==> src/rtl/vdp_cpu_vram_port.sv <==
// rtl/vdp_cpu_vram_port.sv - CPU-side VDP port 0/1 front end for VRAM access
//
// Purpose:
//   Decodes the two-byte control-port sequence into VDP register writes or
//   VRAM address loads. Turns data-port reads and writes into toggle-handshake
//   requests for the VRAM access arbiter. Keeps a one-byte read-ahead buffer
//   filled from the arbiter's read results.
//
// Ports:
//   CLK21M, RESET               clock, asynchronous active-high reset
//   REQ, WRT, ADR, DBO          CPU access strobe, direction, port select, write data
//   DBI                         CPU read data (data port)
//   DOTSTATE                    dot phase; read results are captured in phase 01
//   REG_R14                     VRAM address bits 16:14
//   PRAMDBI                     VRAM read byte
//   VDPVRAMACCESSDATA           byte for the arbiter to write
//   VDPVRAMACCESSADDRTMP        address for the arbiter to load
//   VDPVRAMADDRSETREQ/ACK       address-load toggle pair
//   VDPVRAMWRREQ/ACK            write toggle pair
//   VDPVRAMRDREQ/ACK            read/prefetch toggle pair
//   VDPVRAMREADINGR/A           read-issued / read-captured toggle pair
//   REG_WR_STB, _NUM, _DATA     one-cycle register write pulse with number and value
//   CPU_BUSY                    a VRAM request is outstanding or held

module vdp_cpu_vram_port (
  input  logic        CLK21M,
  input  logic        RESET,
  input  logic        REQ,
  input  logic        WRT,
  input  logic [1:0]  ADR,
  input  logic [7:0]  DBO,
  output logic [7:0]  DBI,
  input  logic [1:0]  DOTSTATE,
  input  logic [2:0]  REG_R14,
  input  logic [7:0]  PRAMDBI,
  output logic [7:0]  VDPVRAMACCESSDATA,
  output logic [16:0] VDPVRAMACCESSADDRTMP,
  output logic        VDPVRAMADDRSETREQ,
  input  logic        VDPVRAMADDRSETACK,
  output logic        VDPVRAMWRREQ,
  input  logic        VDPVRAMWRACK,
  output logic        VDPVRAMRDREQ,
  input  logic        VDPVRAMRDACK,
  input  logic        VDPVRAMREADINGR,
  output logic        VDPVRAMREADINGA,
  output logic        REG_WR_STB,
  output logic [5:0]  REG_WR_NUM,
  output logic [7:0]  REG_WR_DATA,
  output logic        CPU_BUSY
);

  // control-port byte sequencing
  logic       first_flag;
  logic [7:0] first_latch;

  // read-ahead buffer
  logic [7:0] rd_buf;

  // single-entry holding registers, one per request type
  logic       wr_hold_valid;
  logic [7:0] wr_hold_data;
  logic       rd_hold_valid;
  logic       as_hold_valid;

  // decoded CPU accesses
  logic data_wr, data_rd, ctl_wr, ctl_rd;
  logic second_byte, reg_write, addr_set, addr_set_rd, new_rd;

  // handshake status
  logic wr_pend, rd_pend, as_pend;
  logic wr_issue_hold, rd_issue_hold, as_issue_hold;
  logic capture;

  assign data_wr     = REQ &  WRT & (ADR == 2'b00);
  assign data_rd     = REQ & ~WRT & (ADR == 2'b00);
  assign ctl_wr      = REQ &  WRT & (ADR == 2'b01);
  assign ctl_rd      = REQ & ~WRT & (ADR == 2'b01);

  assign second_byte = ctl_wr & first_flag;
  assign reg_write   = second_byte &  DBO[7];
  assign addr_set    = second_byte & ~DBO[7];
  assign addr_set_rd = addr_set & ~DBO[6];
  // a read-mode address set prefetches through the same read channel
  assign new_rd      = data_rd | addr_set_rd;

  assign wr_pend = VDPVRAMWRREQ      ^ VDPVRAMWRACK;
  assign rd_pend = VDPVRAMRDREQ      ^ VDPVRAMRDACK;
  assign as_pend = VDPVRAMADDRSETREQ ^ VDPVRAMADDRSETACK;

  // a held request goes out as soon as its channel has been acknowledged
  assign wr_issue_hold = wr_hold_valid & ~wr_pend;
  assign rd_issue_hold = rd_hold_valid & ~rd_pend;
  assign as_issue_hold = as_hold_valid & ~as_pend;

  assign capture = (VDPVRAMREADINGR != VDPVRAMREADINGA) & (DOTSTATE == 2'b01);

  assign CPU_BUSY = wr_pend | rd_pend | as_pend |
                    wr_hold_valid | rd_hold_valid | as_hold_valid;

  always_ff @(posedge CLK21M or posedge RESET) begin
    if (RESET) begin
      DBI                  <= 8'h00;
      VDPVRAMACCESSDATA    <= 8'h00;
      VDPVRAMACCESSADDRTMP <= 17'h0;
      VDPVRAMADDRSETREQ    <= 1'b0;
      VDPVRAMWRREQ         <= 1'b0;
      VDPVRAMRDREQ         <= 1'b0;
      VDPVRAMREADINGA      <= 1'b0;
      REG_WR_STB           <= 1'b0;
      REG_WR_NUM           <= 6'h0;
      REG_WR_DATA          <= 8'h00;
      first_flag           <= 1'b0;
      first_latch          <= 8'h00;
      rd_buf               <= 8'h00;
      wr_hold_valid        <= 1'b0;
      wr_hold_data         <= 8'h00;
      rd_hold_valid        <= 1'b0;
      as_hold_valid        <= 1'b0;
    end else begin
      REG_WR_STB <= 1'b0;

      // any other port 0/1 access resynchronises the byte pairing
      if (ctl_wr) begin
        if (!first_flag) begin
          first_latch <= DBO;
          first_flag  <= 1'b1;
        end else begin
          first_flag  <= 1'b0;
        end
      end else if (ctl_rd | data_wr | data_rd) begin
        first_flag <= 1'b0;
      end

      if (reg_write) begin
        REG_WR_STB  <= 1'b1;
        REG_WR_NUM  <= DBO[5:0];
        REG_WR_DATA <= first_latch;
      end

      if (addr_set) begin
        VDPVRAMACCESSADDRTMP <= {REG_R14, DBO[5:0], first_latch};
      end

      // address-load channel; a held load picks up the latest ADDRTMP
      if (as_issue_hold) begin
        VDPVRAMADDRSETREQ <= ~VDPVRAMADDRSETREQ;
        as_hold_valid     <= 1'b0;
      end else if (addr_set & ~as_pend) begin
        VDPVRAMADDRSETREQ <= ~VDPVRAMADDRSETREQ;
      end
      if (addr_set & (as_pend | as_hold_valid)) begin
        as_hold_valid <= 1'b1;
      end

      // write channel; ACCESSDATA only changes when a toggle goes out so the
      // arbiter never sees the byte move under a pending request
      if (wr_issue_hold) begin
        VDPVRAMWRREQ      <= ~VDPVRAMWRREQ;
        VDPVRAMACCESSDATA <= wr_hold_data;
        wr_hold_valid     <= 1'b0;
      end else if (data_wr & ~wr_pend) begin
        VDPVRAMWRREQ      <= ~VDPVRAMWRREQ;
        VDPVRAMACCESSDATA <= DBO;
      end
      // an occupied holder is overwritten so the newest byte wins
      if (data_wr & (wr_pend | wr_hold_valid)) begin
        wr_hold_data  <= DBO;
        wr_hold_valid <= 1'b1;
      end

      // read / prefetch channel
      if (rd_issue_hold) begin
        VDPVRAMRDREQ  <= ~VDPVRAMRDREQ;
        rd_hold_valid <= 1'b0;
      end else if (new_rd & ~rd_pend) begin
        VDPVRAMRDREQ <= ~VDPVRAMRDREQ;
      end
      if (new_rd & (rd_pend | rd_hold_valid)) begin
        rd_hold_valid <= 1'b1;
      end

      // the CPU gets the buffer as it stood before any same-cycle capture
      if (data_rd) begin
        DBI <= rd_buf;
      end

      if (capture) begin
        rd_buf          <= PRAMDBI;
        VDPVRAMREADINGA <= VDPVRAMREADINGR;
      end
    end
  end

endmodule
==> config.mk <==
export PLATFORM = ihp-sg13g2
export DESIGN_NAME = vdp_cpu_vram_port
export DESIGN_NICKNAME = d
export VERILOG_FILES = /design/src/rtl/vdp_cpu_vram_port.sv
export SDC_FILE = /design/constraint.sdc
export NUM_CORES = 1
export LEC_CHECK = 0
export ABC_AREA = 1
export BUFFER_PORTS_ARGS = -buffer_cell sg13g2_buf_2
export CORE_ASPECT_RATIO = 1.25
export CORE_UTILIZATION = 48
export DETAILED_ROUTE_END_ITERATION = 12
export GPL_ROUTABILITY_DRIVEN = 0
export GPL_TIMING_DRIVEN = 0
export PLACE_DENSITY = 0.77
export RECOVER_POWER = 50
export SLEW_MARGIN = 30
export SYNTH_ARGS = -nofsm -noshare
export SYNTH_HDL_FRONTEND = slang
export SYNTH_SLANG_ARGS = --single-unit
==> constraint.sdc <==
create_clock -name CLK21M -period 1.5 [get_ports CLK21M]
set_input_delay 0 -clock CLK21M [delete_from_list [all_inputs] [get_ports CLK21M]]
set_output_delay 0 -clock CLK21M [all_outputs]
set_load 0.1 [all_outputs]
---- Yosys cells after proc, flatten, opt, wreduce, memory -nomap -nowiden ----
Cells that the tools add are included.
storage, ports and cells
  word-level logic and storage cells ...... 91
  latch bits .............................. 0
  output and inout bits ................... 53
  memory bits (read-only) ................. 0
  memories ................................ 0
  bits in writable memories ............... 0
  bits of input ports ..................... 31
  flip-flop bits (word level) ............. 80
operators by class
  mux-type cells .......................... 18
  shift operators ......................... 0
  order comparisons ....................... 0
  equal/unequal tests ..................... 3
  multipliers ............................. 0
  add/sub/neg operators ................... 0
  reduce and logical (&&, ||, !) cells .... 9
  bitwise gates (word level) .............. 44
  div/mod/pow operators ................... 0
operator list
  kind                number
  $and 1x1->1         20
  $mux 1              16
  $mux 8              2
  $reduce_bool 2->1   7
  $or 1x1->1          11
  $not 1->1           10
  $eq 2x1->1 const B  2
  $xor 1x1->1         3
  $logic_not 2->1     1
  $reduce_and 2->1    1
  $ne 1x1->1          1

---- Depth between registers and ports, before layout ----
Gate-level depths: netlist of run 1.
  depth in word-level cells ............... 9
  mapped depth ............................ 9
  depth with buffers taken out ............ 8

---- Worst setup path before layout of run 1 ----
No wires, ideal clock.
  kind .................................... reg-to-output
  start point ............................. register VDPVRAMWRREQ
  end point ............................... output CPU_BUSY
  path buffers ............................ 0
  stages on the path, launching flop included .. 5
  path slack .............................. 0.144 ns
  required time ........................... 1.500 ns
  data arrival time ....................... 1.356 ns
  cell sequence ........................... dfrbpq_1 -> xnor2_1 -> nand2_1 -> nor2_1 -> nand2_1
on the way
  longest elaborated chain between the ends .. 6
ends and longest elaborated chain
  what                     line  source
  start, declared          40    output logic VDPVRAMWRREQ,
  start signal, assigned   158   VDPVRAMWRREQ <= ~VDPVRAMWRREQ;
  start signal, assigned   162   VDPVRAMWRREQ <= ~VDPVRAMWRREQ;
  $xor 1x1->1              86    assign wr_pend = VDPVRAMWRREQ ^ VDPVRAMWRACK;
  $or 1x1->1 (3 in a row)  97    assign CPU_BUSY = wr_pend | rd_pend | as_pend |
  $or 1x1->1 (2 in a row)  98    wr_hold_valid | rd_hold_valid | as_hold_valid;
  end, declared            49    output logic CPU_BUSY
No other way between the ends.

---- Final worst setup path of run 1 ----
  start point ............................. input REQ
  end point ............................... register REG_WR_DATA[1]
on the way
  longest elaborated chain between the ends .. 4
ends and longest elaborated chain
  what                      line  source
  start, declared           28    input logic REQ,
  $and 1x1->1 (2 in a row)  76    assign ctl_wr = REQ & WRT & (ADR == 2'b01);
  $and 1x1->1               79    assign second_byte = ctl_wr & first_flag;
  $and 1x1->1               80    assign reg_write = second_byte & DBO[7];
  net reg_write             67    logic second_byte, reg_write, addr_set, addr_set_rd, new_rd;
  end signal, assigned      137   REG_WR_DATA <= first_latch;
  end, declared             48    output logic [7:0] REG_WR_DATA,
The timed path passes the listed nets, and every way through them passes these cells.
A chain may end at the register's enable or synchronous reset.

==> impl_results.md, run 1 <==
* Status: finished with violations
* Failing checks: max-fanout violations
* Top cells by area, synth: dfrbpq_1, a21oi_1, nor2_1
* Family with the most delay on the worst path: buffers and inverters
* Critical Path RT at 1.71 ns
* TNS Setup at 0 ns
* Clk sinks at 80
* DR pass1 iterations at 4
* Psw at around 0.0029 W
* Pins Over Slew Limit at 0
* Layout cell share with drive strength beyond 1 at 20.1%
* Non-filler cells, final at approximately 460
* Row cnt at 32
* Tmin final at 1.30 ns
* Synth cell count leaders: dfrbpq_1, nor2_1, a21oi_1
* Buffers on Ports at 83
* WL Metal2 at around 6700 um
* Die width at about 130 um
* Clock network fraction of design power at 16.5%
* Clk_skew at roughly 0.0068 ns
* Hold_sp: ADR[1]
* Reg-to-reg slack, setup at ~0.25 ns
* Sw Share at 35.5%
* Via count at between 2000 and 3000
* Synth Cell Area at 0.00593 mm2
* Final WL at between 10000 and 15000 um
* Comb pwr share at ~33%
* Post-route DRC at 0
* Overall Global Routing Usage at between 8 and 9%
* Worst VDD drop at slightly above 0.01 V
* Clock slew at reported path FFs at approximately 0.03 ns
* #FFs+latches synth at 80
* Fin nets at around 500
* Die Area at roughly 0.021 mm2
* R2R Path Start: VDPVRAMWRREQ$_DFFE_PP0P_
* Post-Place Cells at 413
* Setup Viol. Count Final at 0
* Worst hold path type: input pin to flop
* Share of the synthesized area in the top cell type at between 60% and 70%
* Tap cells at 0
* Synth area leader: dfrbpq_1
* WHS Endpoint: DBI[2]$_DFFE_PP0P_
* Wire length on Metal4 at between 500 and 600 um
* Hold Path Depth at 6
* Num CTS Buffers at 17
* Placed inst area at between 0.006 and 0.007 mm2
* CP Max Fanout at 8
* Synthesized instance count at between 300 and 400
* Total grt overflow at 0
* Max-fanout violation count at 1
* Ys flop type: dfrbpq_1
* First-pass GRT wire length at 19900 um
* Detail Placement HPWL at just over 9000 um
* Fmax at a little under 800 MHz
* Mapped Nets at approximately 330
* Internal power at approximately 0.0052 W
* Starting density of the core at between 40% and 50%
* Leakage at around 320 nW
* Die Span Y at 159 um
* FF-to-FF End: VDPVRAMWRREQ$_DFFE_PP0P_
* # diodes at 0
* Clock tree buffer depth at 2
* Routed len/inst at 27.0 um
* Rel. slew slack at roughly 82%
* YS warnings at 1
* Final hold vios at 0
* Syn avg cell area at around 20 um2
* RSZ-0062 raised after global routing: false
* Seq pwr share at about half
* Slowest stage delay, CP at approximately 0.35 ns
* CP Buf/Inv Count at 6
* Vias per inst at approximately 5.8
* FF-to-FF path depth at 6
* Slew @ Worst Pin at between 0.4 and 0.5 ns
* Critical path cell sequence: dlygate4sd3_1 > buf_2 > nand2_1 > nor2_2 > nand2_2 > nor2_1 > buf_2 > buf_1 > buf_8 > buf_1 > a21oi_1
* Hold slack at about 0.15 ns
* Post-route ant nets at 0
* Root buffer cell: buf_4
* Crit path max-delay cell type: dlygate4sd3_1
* Number of distinct library cells after synthesis at 18
* Core Region at 0.0120 mm2
* Vias in the first global route at approximately 2900
* Startpoint types: input pin
* Ports at 84
* Critical path class: input pin to flop
* CTS tree: built
* Power density over the cells at 1040 mW/mm2
* Most frequent cell after synthesis: dfrbpq_1
* Register area share after synthesis at roughly 66%
* H-tree levels at 4
* Worst Setup End Kind: flop
* Antenna violations before repair at 0
* Max_cap viols at 0
* Starting DRT DRC Count at between 150 and 200
* Post-route cell area at 0.00775 mm2
* Largest net degree at the start of global routing at 17
* Post-CTS setup buffers at 0
* CP Data Arrival Time at between 1.5 and 2 ns
* DR WL Metal3 at between 5000 and 6000 um
* Skew-Pair Late Insertion Delay at approximately 0.34 ns
* Area Overhead vs Synth at 30.6%
* Fin crit share at between 80% and 90%
## worst register-to-register path, delay by kind of cell, from the launching register on
family	cells	stage delay, ns
and+or+nand+nor	2	0.33
xor gates and xnor gates	2	0.32
buffers and inverters	2	0.27
DFF	1	0.21
## cells in the final DEF (no fill, tap or decap), types with 3 or more instances in the layout
cell type and n:
dfrbpq_1 80, buf_2 67, buf_1 52, nor2_1 44
a21oi_1 40, nand2_1 36, dlygate4sd3_1 32, o21ai_1 29
inv_1 28, buf_8 19, mux2_1 17, nand2_2 4
nor3_1 3
## power by group through the flow
stage | logic, W | registers (W) | clock network (W)
global placement | 0.00259 | 0.00407 | 0
global route | 0.00283 | 0.00412 | 0.00144
CTS | 0.00275 | 0.00407 | 0.00135
detailed placement | 0.00265 | 0.00409 | 0
floorplan | 0.000521 | 0.00561 | 0
finish | 0.00269 | 0.00407 | 0.00133
## kinds of logic (layout without fill, tap and decap cells)
kind of cell              count (synthesis)  in the layout  share of synthesized area, %
AOI/OAI and AO/OA                        69             69                          10.6
xor gates and xnor gates                  4              4                         0.979
buffers and inverters                    40            199                          5.11
DFF                                      80             80                          66.1
muxes                                    17             17                          5.20
and+or+nand+nor                          93             93                          12.1
## what timing repair did
action                    CTS  global route
hold buffers               32             0
hold endpoints to repair   48             0
resized for setup           0             0
## worst max path at each step
stage	start	end	slack [ns]	cells past startpoint
CTS	VDPVRAMWRREQ$_DFFE_PP0P_	VDPVRAMWRREQ$_DFFE_PP0P_	0.24	6
global route	REQ	REG_WR_DATA[1]$_DFFE_PP0P_	0.12	11
detailed placement	VDPVRAMWRREQ$_DFFE_PP0P_	VDPVRAMWRREQ$_DFFE_PP0P_	0.26	6
finish	REQ	REG_WR_DATA[1]$_DFFE_PP0P_	0.20	11
global placement	RESET	VDPVRAMACCESSDATA[3]$_DFFE_PP0P_	0.27	2
floorplan	VDPVRAMWRREQ$_DFFE_PP0P_	CPU_BUSY	0.14	4
## routing by layer
layer	part of all wire (%)	global-route usage, %
Metal5	0	0
Metal4	4.1	0.743
Metal3	42	12.6
Metal2	53	21.4
## final cells by class
type                    instances  area [um2]
fillers                       595        4210
flip-flops and latches         80        3920
multi-input cells             183        1700
repair buffers                142        1430
clock buffers                  17         392
inverters                      28         152
plain buffers                  12         149
## flip-flops by register name, indices dropped and copies added, names as in the netlist
name / flops
DBI: 8
REG_WR_DATA: 8
REG_WR_NUM: 6
REG_WR_STB: 1
VDPVRAMACCESSADDRTMP: 17
VDPVRAMACCESSDATA: 8
VDPVRAMADDRSETREQ: 1
VDPVRAMRDREQ: 1
VDPVRAMREADINGA: 1
VDPVRAMWRREQ: 1
as_hold_valid: 1
first_flag: 1
first_latch: 8
rd_buf: 8
rd_hold_valid: 1
wr_hold_data: 8
wr_hold_valid: 1
## through the flow
step	total power [W]	worst slack, ns	util (%)
floorplan	0.00613	0.144	-
global placement	0.00666	0.271	55.9
global route	0.00839	0.116	64.8
finish	0.00808	0.199	64.8
CTS	0.00816	0.243	65.2
detailed placement	0.00674	0.264	57.5
Power figures use the tool's default switching activity.
==> inputs of run 2 (changes only) <==
--- a/config.mk
+++ b/config.mk
@@ -5,7 +5,6 @@
 export SDC_FILE = /design/constraint.sdc
 export NUM_CORES = 1
 export LEC_CHECK = 0
-export ABC_AREA = 1
 export BUFFER_PORTS_ARGS = -buffer_cell sg13g2_buf_2
 export CORE_ASPECT_RATIO = 1.25
 export CORE_UTILIZATION = 48
@@ -14,7 +13,7 @@
 export GPL_TIMING_DRIVEN = 0
 export PLACE_DENSITY = 0.77
 export RECOVER_POWER = 50
-export SLEW_MARGIN = 30
+export SLEW_MARGIN = 40
 export SYNTH_ARGS = -nofsm -noshare
 export SYNTH_HDL_FRONTEND = slang
 export SYNTH_SLANG_ARGS = --single-unit
==> impl_results.md, run 2 <==
* Total grt overflow at 0
* Final Power at between 0.007 and 0.008 W
* Clk_skew at 0.00392 ns
* CP Buf/Inv Count at 4
* Reg-to-reg slack, setup at ~0.25 ns
* CP Max Fanout at 8
* Setup WS post-layout at about 0.16 ns
* Psw at between 0.002 and 0.0025 W
* Clock slew at reported path FFs at roughly 0.030 ns
* Ports at 84
* FF-to-FF End: VDPVRAMACCESSADDRTMP[0]$_DFFE_PP0P_
* Die width at about 130 um
* CP most frequent cell: dlygate4sd3_1
* Fmax at 748 MHz
* CP Data Arrival Time at between 1.5 and 2 ns
* Buffers on Ports at 83
* Failing checks: max-fanout violations
* Worst hold path type: input pin to flop
* Family with the most delay on the worst path: buffers and inverters
* DR pass1 iterations at 4
* R2R Path Start: first_flag$_DFFE_PP0P_
* Fin crit share at between 80 and 90%
* Via count at approximately 2200
* Clock network fraction of design power at approximately 18%
* Starting DRT DRC Count at 90
* Largest net degree at the start of global routing at 17
* Crit path max-delay cell type: dlygate4sd3_1
* Max reg flops at 17
* H-tree levels at 4
* Hold_sp: DOTSTATE[0]
* Max_cap viols at 0
* Worst Setup End Kind: flop
* Tap cells at 0
* Die Span Y at 159 um
* Worst VDD drop at between 0.01 and 0.015 V
* Post-CTS resize count at 0
* Vias per inst at roughly 5.7
* RSZ-0062 raised after global routing: false
* Rel. slew slack at a little over 80%
* Most frequent cells in the layout: dfrbpq_1, mux2_1, buf_2
* Sw Share at between 30 and 40%
* Fin nets at between 400 and 500
* Final WL at between 10000 and 15000 um
* Layout cell share with drive strength beyond 1 at a little under a quarter
* Hold Path Depth at 4
* Core Region at around 0.012 mm2
* Pins Over Slew Limit at 0
* TNS Setup at 0 ns
* Slew @ Worst Pin at 0.426 ns
* Post-Place Cells at roughly 340
* Syn avg cell area at about 26 um2
* Max-fanout violation count at 1
* CTS tree: built
* Top cells by area, synth: dfrbpq_1, mux2_1, a22oi_1
* Most frequent cell after synthesis: dfrbpq_1
* Register area share after synthesis at approximately 66%
* Non-filler cells, final at approximately 380
* Antenna violations before repair at 0
* Synthesized instance count at between 200 and 250
* Clk sinks at 80
* Tmin final at roughly 1.3 ns
* Post-route ant nets at 0
* Area Overhead vs Synth at 29.3%
* Detail Placement HPWL at 8250 um
* WL Metal2 at approximately 5700 um
* Slowest stage delay, CP at 0.39 ns
* Starting density of the core at between 40% and 50%
* Biggest register: VDPVRAMACCESSADDRTMP
* Number of distinct library cells after synthesis at 28
* Clock tree buffer depth at 2
* Root buffer cell: buf_4
* Fin util at around 64%
* Leakage at 326 nW
* Worst slack at placement at ~0.24 ns
* Startpoint types: input pin
* DR WL Metal3 at roughly 5300 um
* FF-to-FF path depth at 5
* Internal power at 0.00503 W
* Vias in the first global route at 2550
* DR top layer: Metal4
* Comb pwr share at 28.9%
* First-pass GRT wire length at 17600 um
* Post-route DRC at 0
* Mapped Nets at between 200 and 300
* Num CTS Buffers at 17
* Routed len/inst at 28.8 um
* Overall Global Routing Usage at 7.43%
* Synth cell count leaders: dfrbpq_1, mux2_1, inv_1
* Final hold vios at 0
* Seq pwr share at between 50% and 60%
* Synth Cell Area at about 0.0059 mm2
* # diodes at 0
* Synth area leader: dfrbpq_1
* Share of the synthesized area in the top cell type at approximately 66%
* Power density over the cells at 952 mW/mm2
* Row cnt at 32
* YS warnings at 1
* Skew-Pair Late Insertion Delay at roughly 0.33 ns
* Commonest non-fill, non-tap cell in the layout: dfrbpq_1
* #FFs+latches synth at 80
* Crit path depth at 7
* Ys flop type: dfrbpq_1
* WHS Endpoint: rd_buf[7]$_DFFE_PP0P_
* Critical Path RT at between 1.5 and 2 ns
* Critical path class: input pin to flop
* Wire length on Metal4 at ~13 um
* Setup Viol. Count Final at 0
* Die Area at roughly 0.021 mm2
* Status: finished with violations
* Critical path cell sequence: dlygate4sd3_1 > buf_2 > nand2_1 > dlygate4sd3_1 > nor3_2 > buf_1 > mux2_1
run 2: cell count changes after synthesis, moves of 3 or more:
cell,delta
nor2_1,-41
mux2_1,+48
nand2_1,-34
a21oi_1,-35
o21ai_1,-20
a22oi_1,+9
nand3_1,+3
inv_1,-15
buf_2,-5
nand2_2,-4
nand2b_1,+8
buf_8,-3
run 2: power groups by stage:
stage	Sequential (W)	Combinational, W	Clock (W)
2_1_floorplan	0.00504	0.000506	0
3_3_place_gp	0.00389	0.00207	0
3_5_place_dp	0.00390	0.00212	0
4_1_cts	0.00388	0.00216	0.00134
5_1_grt	0.00393	0.00222	0.00143
6_report	0.00387	0.00211	0.00131
run 2: what timing repair did:
item / in CTS / in global routing
setup buffers: 0 / 0
hold endpoints to repair: 55 / 0
hold buffers: 29 / 0
run 2: cells by family after synthesis:
kind of cell	synth area share [%]
xor+xnor	1.22
simple gates	6.28
flops	66.1
buf+inv	2.27
compound gates	4.22
mux	19.9
run 2: final cells by class:
type	count	area, um2
plain buffers	7	63.5
clock buffers	17	392
fillers	575	4300
inverters	13	70.8
multi-input cells	131	1880
flip-flops and latches	80	3920
repair buffers	134	1340
run 2: layer usage:
| layer | track usage (%) | vias to the layer above |
|---|---|---|
| Metal5 | 0 | - |
| Metal4 | 0 | 0 |
| Metal3 | 12.6 | 5 |
| Metal2 | 17.5 | 1010 |
| Metal1 | - | 1181 |
run 2: stage by stage:
| stage | area [um2] | hold WS (ns) |
|---|---|---|
| after global placement | 6690 | 0.153 |
| after floorplan | 5930 | 0.0798 |
| final | 7660 | 0.0765 |
| after detailed placement | 6850 | 0.161 |
| after global routing | 7660 | 0.0743 |
| after CTS | 7710 | 0.0481 |
run 2: how the worst max path moves through the flow:
stage | endpoint | startpoint | slack, ns
floorplan | CPU_BUSY | VDPVRAMWRREQ$_DFFE_PP0P_ | -0.16
global placement | VDPVRAMACCESSDATA[4]$_DFFE_PP0P_ | RESET | 0.28
detailed placement | VDPVRAMACCESSADDRTMP[0]$_DFFE_PP0P_ | first_flag$_DFFE_PP0P_ | 0.24
CTS | first_latch[5]$_DFFE_PP0P_ | WRT | 0.20
global route | first_latch[5]$_DFFE_PP0P_ | WRT | 0.11
finish | first_latch[4]$_DFFE_PP0P_ | WRT | 0.16
run 2: worst register-to-register path, stage by stage (launching register included):
cell and delay [ns]:
dfrbpq_1 0.20, nand3_1 0.16, nor3_1 0.16, buf_2 0.14
buf_1 0.25, mux2_1 0.22
==> inputs of run 3 (changes only) <==
--- a/config.mk
+++ b/config.mk
@@ -7,11 +7,10 @@
 export LEC_CHECK = 0
 export BUFFER_PORTS_ARGS = -buffer_cell sg13g2_buf_2
 export CORE_ASPECT_RATIO = 1.25
-export CORE_UTILIZATION = 48
+export CORE_UTILIZATION = 30
 export DETAILED_ROUTE_END_ITERATION = 12
 export GPL_ROUTABILITY_DRIVEN = 0
 export GPL_TIMING_DRIVEN = 0
-export PLACE_DENSITY = 0.77
 export RECOVER_POWER = 50
 export SLEW_MARGIN = 40
 export SYNTH_ARGS = -nofsm -noshare
==> impl_results.md, run 3 (synthesis gave the netlist of run 2 again) <==
* Status: finished with violations
* Core Region at about 0.019 mm2
* Post-route ant nets at 0
* Row cnt at 41
* Vias in the first global route at about 2500
* Non-filler cells, final at 380
* Antenna violations before repair at 0
* Worst slack at placement at 0.172 ns
* Leakage at slightly below 800 nW
* Fin crit share at ~87%
* Largest net degree at the start of global routing at 17
* Rel. slew slack at 82.1%
* Psw at around 0.0024 W
* Detail Placement HPWL at 9380 um
* Comb pwr share at 25.3%
* Pins Over Slew Limit at 0
* Final Power at just over 0.008 W
* Post-CTS resize count at 0
* Post-Place Cells at between 300 and 400
* Starting DRT DRC Count at 78
* Biggest register: VDPVRAMACCESSADDRTMP
* Vias per inst at 5.87
* Fmax at ~770 MHz
* Clock network fraction of design power at approximately 28%
* Total grt overflow at 0
* Clk sinks at 80
* CP Max Fanout at 8
* Sw Share at 29.7%
* Commonest non-fill, non-tap cell in the layout: dfrbpq_1
* Max_cap viols at 0
* Die width at approximately 160 um
* Ports at 84
* Post-CTS setup buffers at 0
* Fill cell count at ~1100
* Setup WS post-layout at 0.199 ns
* Overall Global Routing Usage at ~5.7%
* Via count at about 2200
* Die Span Y at between 150 and 200 um
* Worst VDD drop at 0.0163 V
* Setup Viol. Count Final at 0
* Critical Path RT at between 1.5 and 2 ns
* Post-route cell area at about 0.008 mm2
* # diodes at 0
* Internal power at 0.00579 W
* Worst Setup End Kind: flop
* Tmin final at between 1 and 1.5 ns
* Routed len/inst at approximately 33 um
* Num CTS Buffers at 17
* RSZ-0062 raised after global routing: false
* First-pass GRT wire length at between 15000 and 20000 um
* Power density over the cells at just over 1000 mW/mm2
* Slew @ Worst Pin at 0.450 ns
* Placed inst area at around 0.007 mm2
* Fin nets at about 410
* Seq pwr share at 47.1%
* Layout cell share with drive strength beyond 1 at 17.6%
* Failing checks: max-fanout violations
* Clk_skew at between 0.004 and 0.005 ns
* Tap cells at 0
* Critical path class: flop to flop
* Die Area at between 0.03 and 0.04 mm2
* Final WL at between 10000 and 15000 um
* DR pass1 iterations at 4
* Starting density of the core at a little under a third
* Skew-Pair Late Insertion Delay at around 0.29 ns
* Root buffer cell: buf_8
* Post-route DRC at 0
* CTS tree: built
* Startpoint types: flop
* Worst hold path type: input pin to flop
* Clock tree buffer depth at 2
* Buffers on Ports at 83
* Most frequent cells in the layout: dfrbpq_1, buf_1, mux2_1
* CP Data Arrival Time at 1.48 ns
* Max-fanout violation count at 1
* H-tree levels at 4
* Area Overhead vs Synth at 34.1%
* Final hold vios at 0
* Clock slew at reported path FFs at roughly 0.03 ns
* Cts hold-fix bufs at 27
* Max reg flops at 17
run 3: cell count changes in the layout (fill, tap and decap cells not counted), sizes merged:
cell         before  now
dlygate4sd3      29   27
run 3: critical path: stages (launching register included):
cell	delay, ns
dfrbpq_1	0.21
nand3_1	0.16
nor3_1	0.19
buf_2	0.16
buf_1	0.25
mux2_1	0.22
run 3: worst paths after layout:
kind                                                   from                                   to  slack [ns]  depth (start not counted)
hold / removal                                          WRT            wr_hold_valid$_DFFE_PP0P_        0.02                          4
setup reg to reg                     first_flag$_DFFE_PP0P_  VDPVRAMACCESSADDRTMP[2]$_DFFE_PP0P_        0.20                          5
setup / recovery                     first_flag$_DFFE_PP0P_  VDPVRAMACCESSADDRTMP[2]$_DFFE_PP0P_        0.20                          5
hold reg to reg            VDPVRAMACCESSDATA[0]$_DFFE_PP0P_     VDPVRAMACCESSDATA[0]$_DFFE_PP0P_        0.29                          2
max in group asynchronous                             RESET          VDPVRAMREADINGA$_DFFE_PP0P_        0.45                          7
min in group asynchronous                             RESET           first_latch[5]$_DFFE_PP0P_        0.27                          4
run 3: final cells by class:
cell class                      instances  area, um2  area share (%)
Multi-Input combinational cell        131       1880            23.6
Timing Repair Buffer                  132       1270            16.0
Inverter                               13       70.8           0.890
Buffer                                  7       63.5           0.799
Sequential cell                        80       3920            49.3
Clock buffer                           17        749            9.43
run 3: through the flow:
step	TNS, ns	util [%]	hold WS (ns)
2_1_floorplan	-0.155	-	0.0798
3_3_place_gp	0	34.4	0.156
3_5_place_dp	0	35.3	0.160
4_1_cts	0	41.4	0.00533
5_1_grt	0	40.9	0.0266
6_report	0	40.9	0.0194
run 3: power groups by stage:
stage / Combinational, W / Clock (W) / Sequential, W
6_report: 0.00209 / 0.00227 / 0.00388
4_1_cts: 0.00218 / 0.00231 / 0.00389
3_5_place_dp: 0.00213 / 0 / 0.00390
2_1_floorplan: 0.000506 / 0 / 0.00504
3_3_place_gp: 0.00209 / 0 / 0.00389
5_1_grt: 0.00219 / 0.00238 / 0.00393
run 3: layer usage:
metal	track usage, %	wire [um]	vias to the layer above	share of wire, %
Metal5	0	0	-	0
Metal4	0	45	0	0.36
Metal3	9.58	5900	14	48
Metal2	13.6	6470	1040	52
Metal1	-	-	1176	-
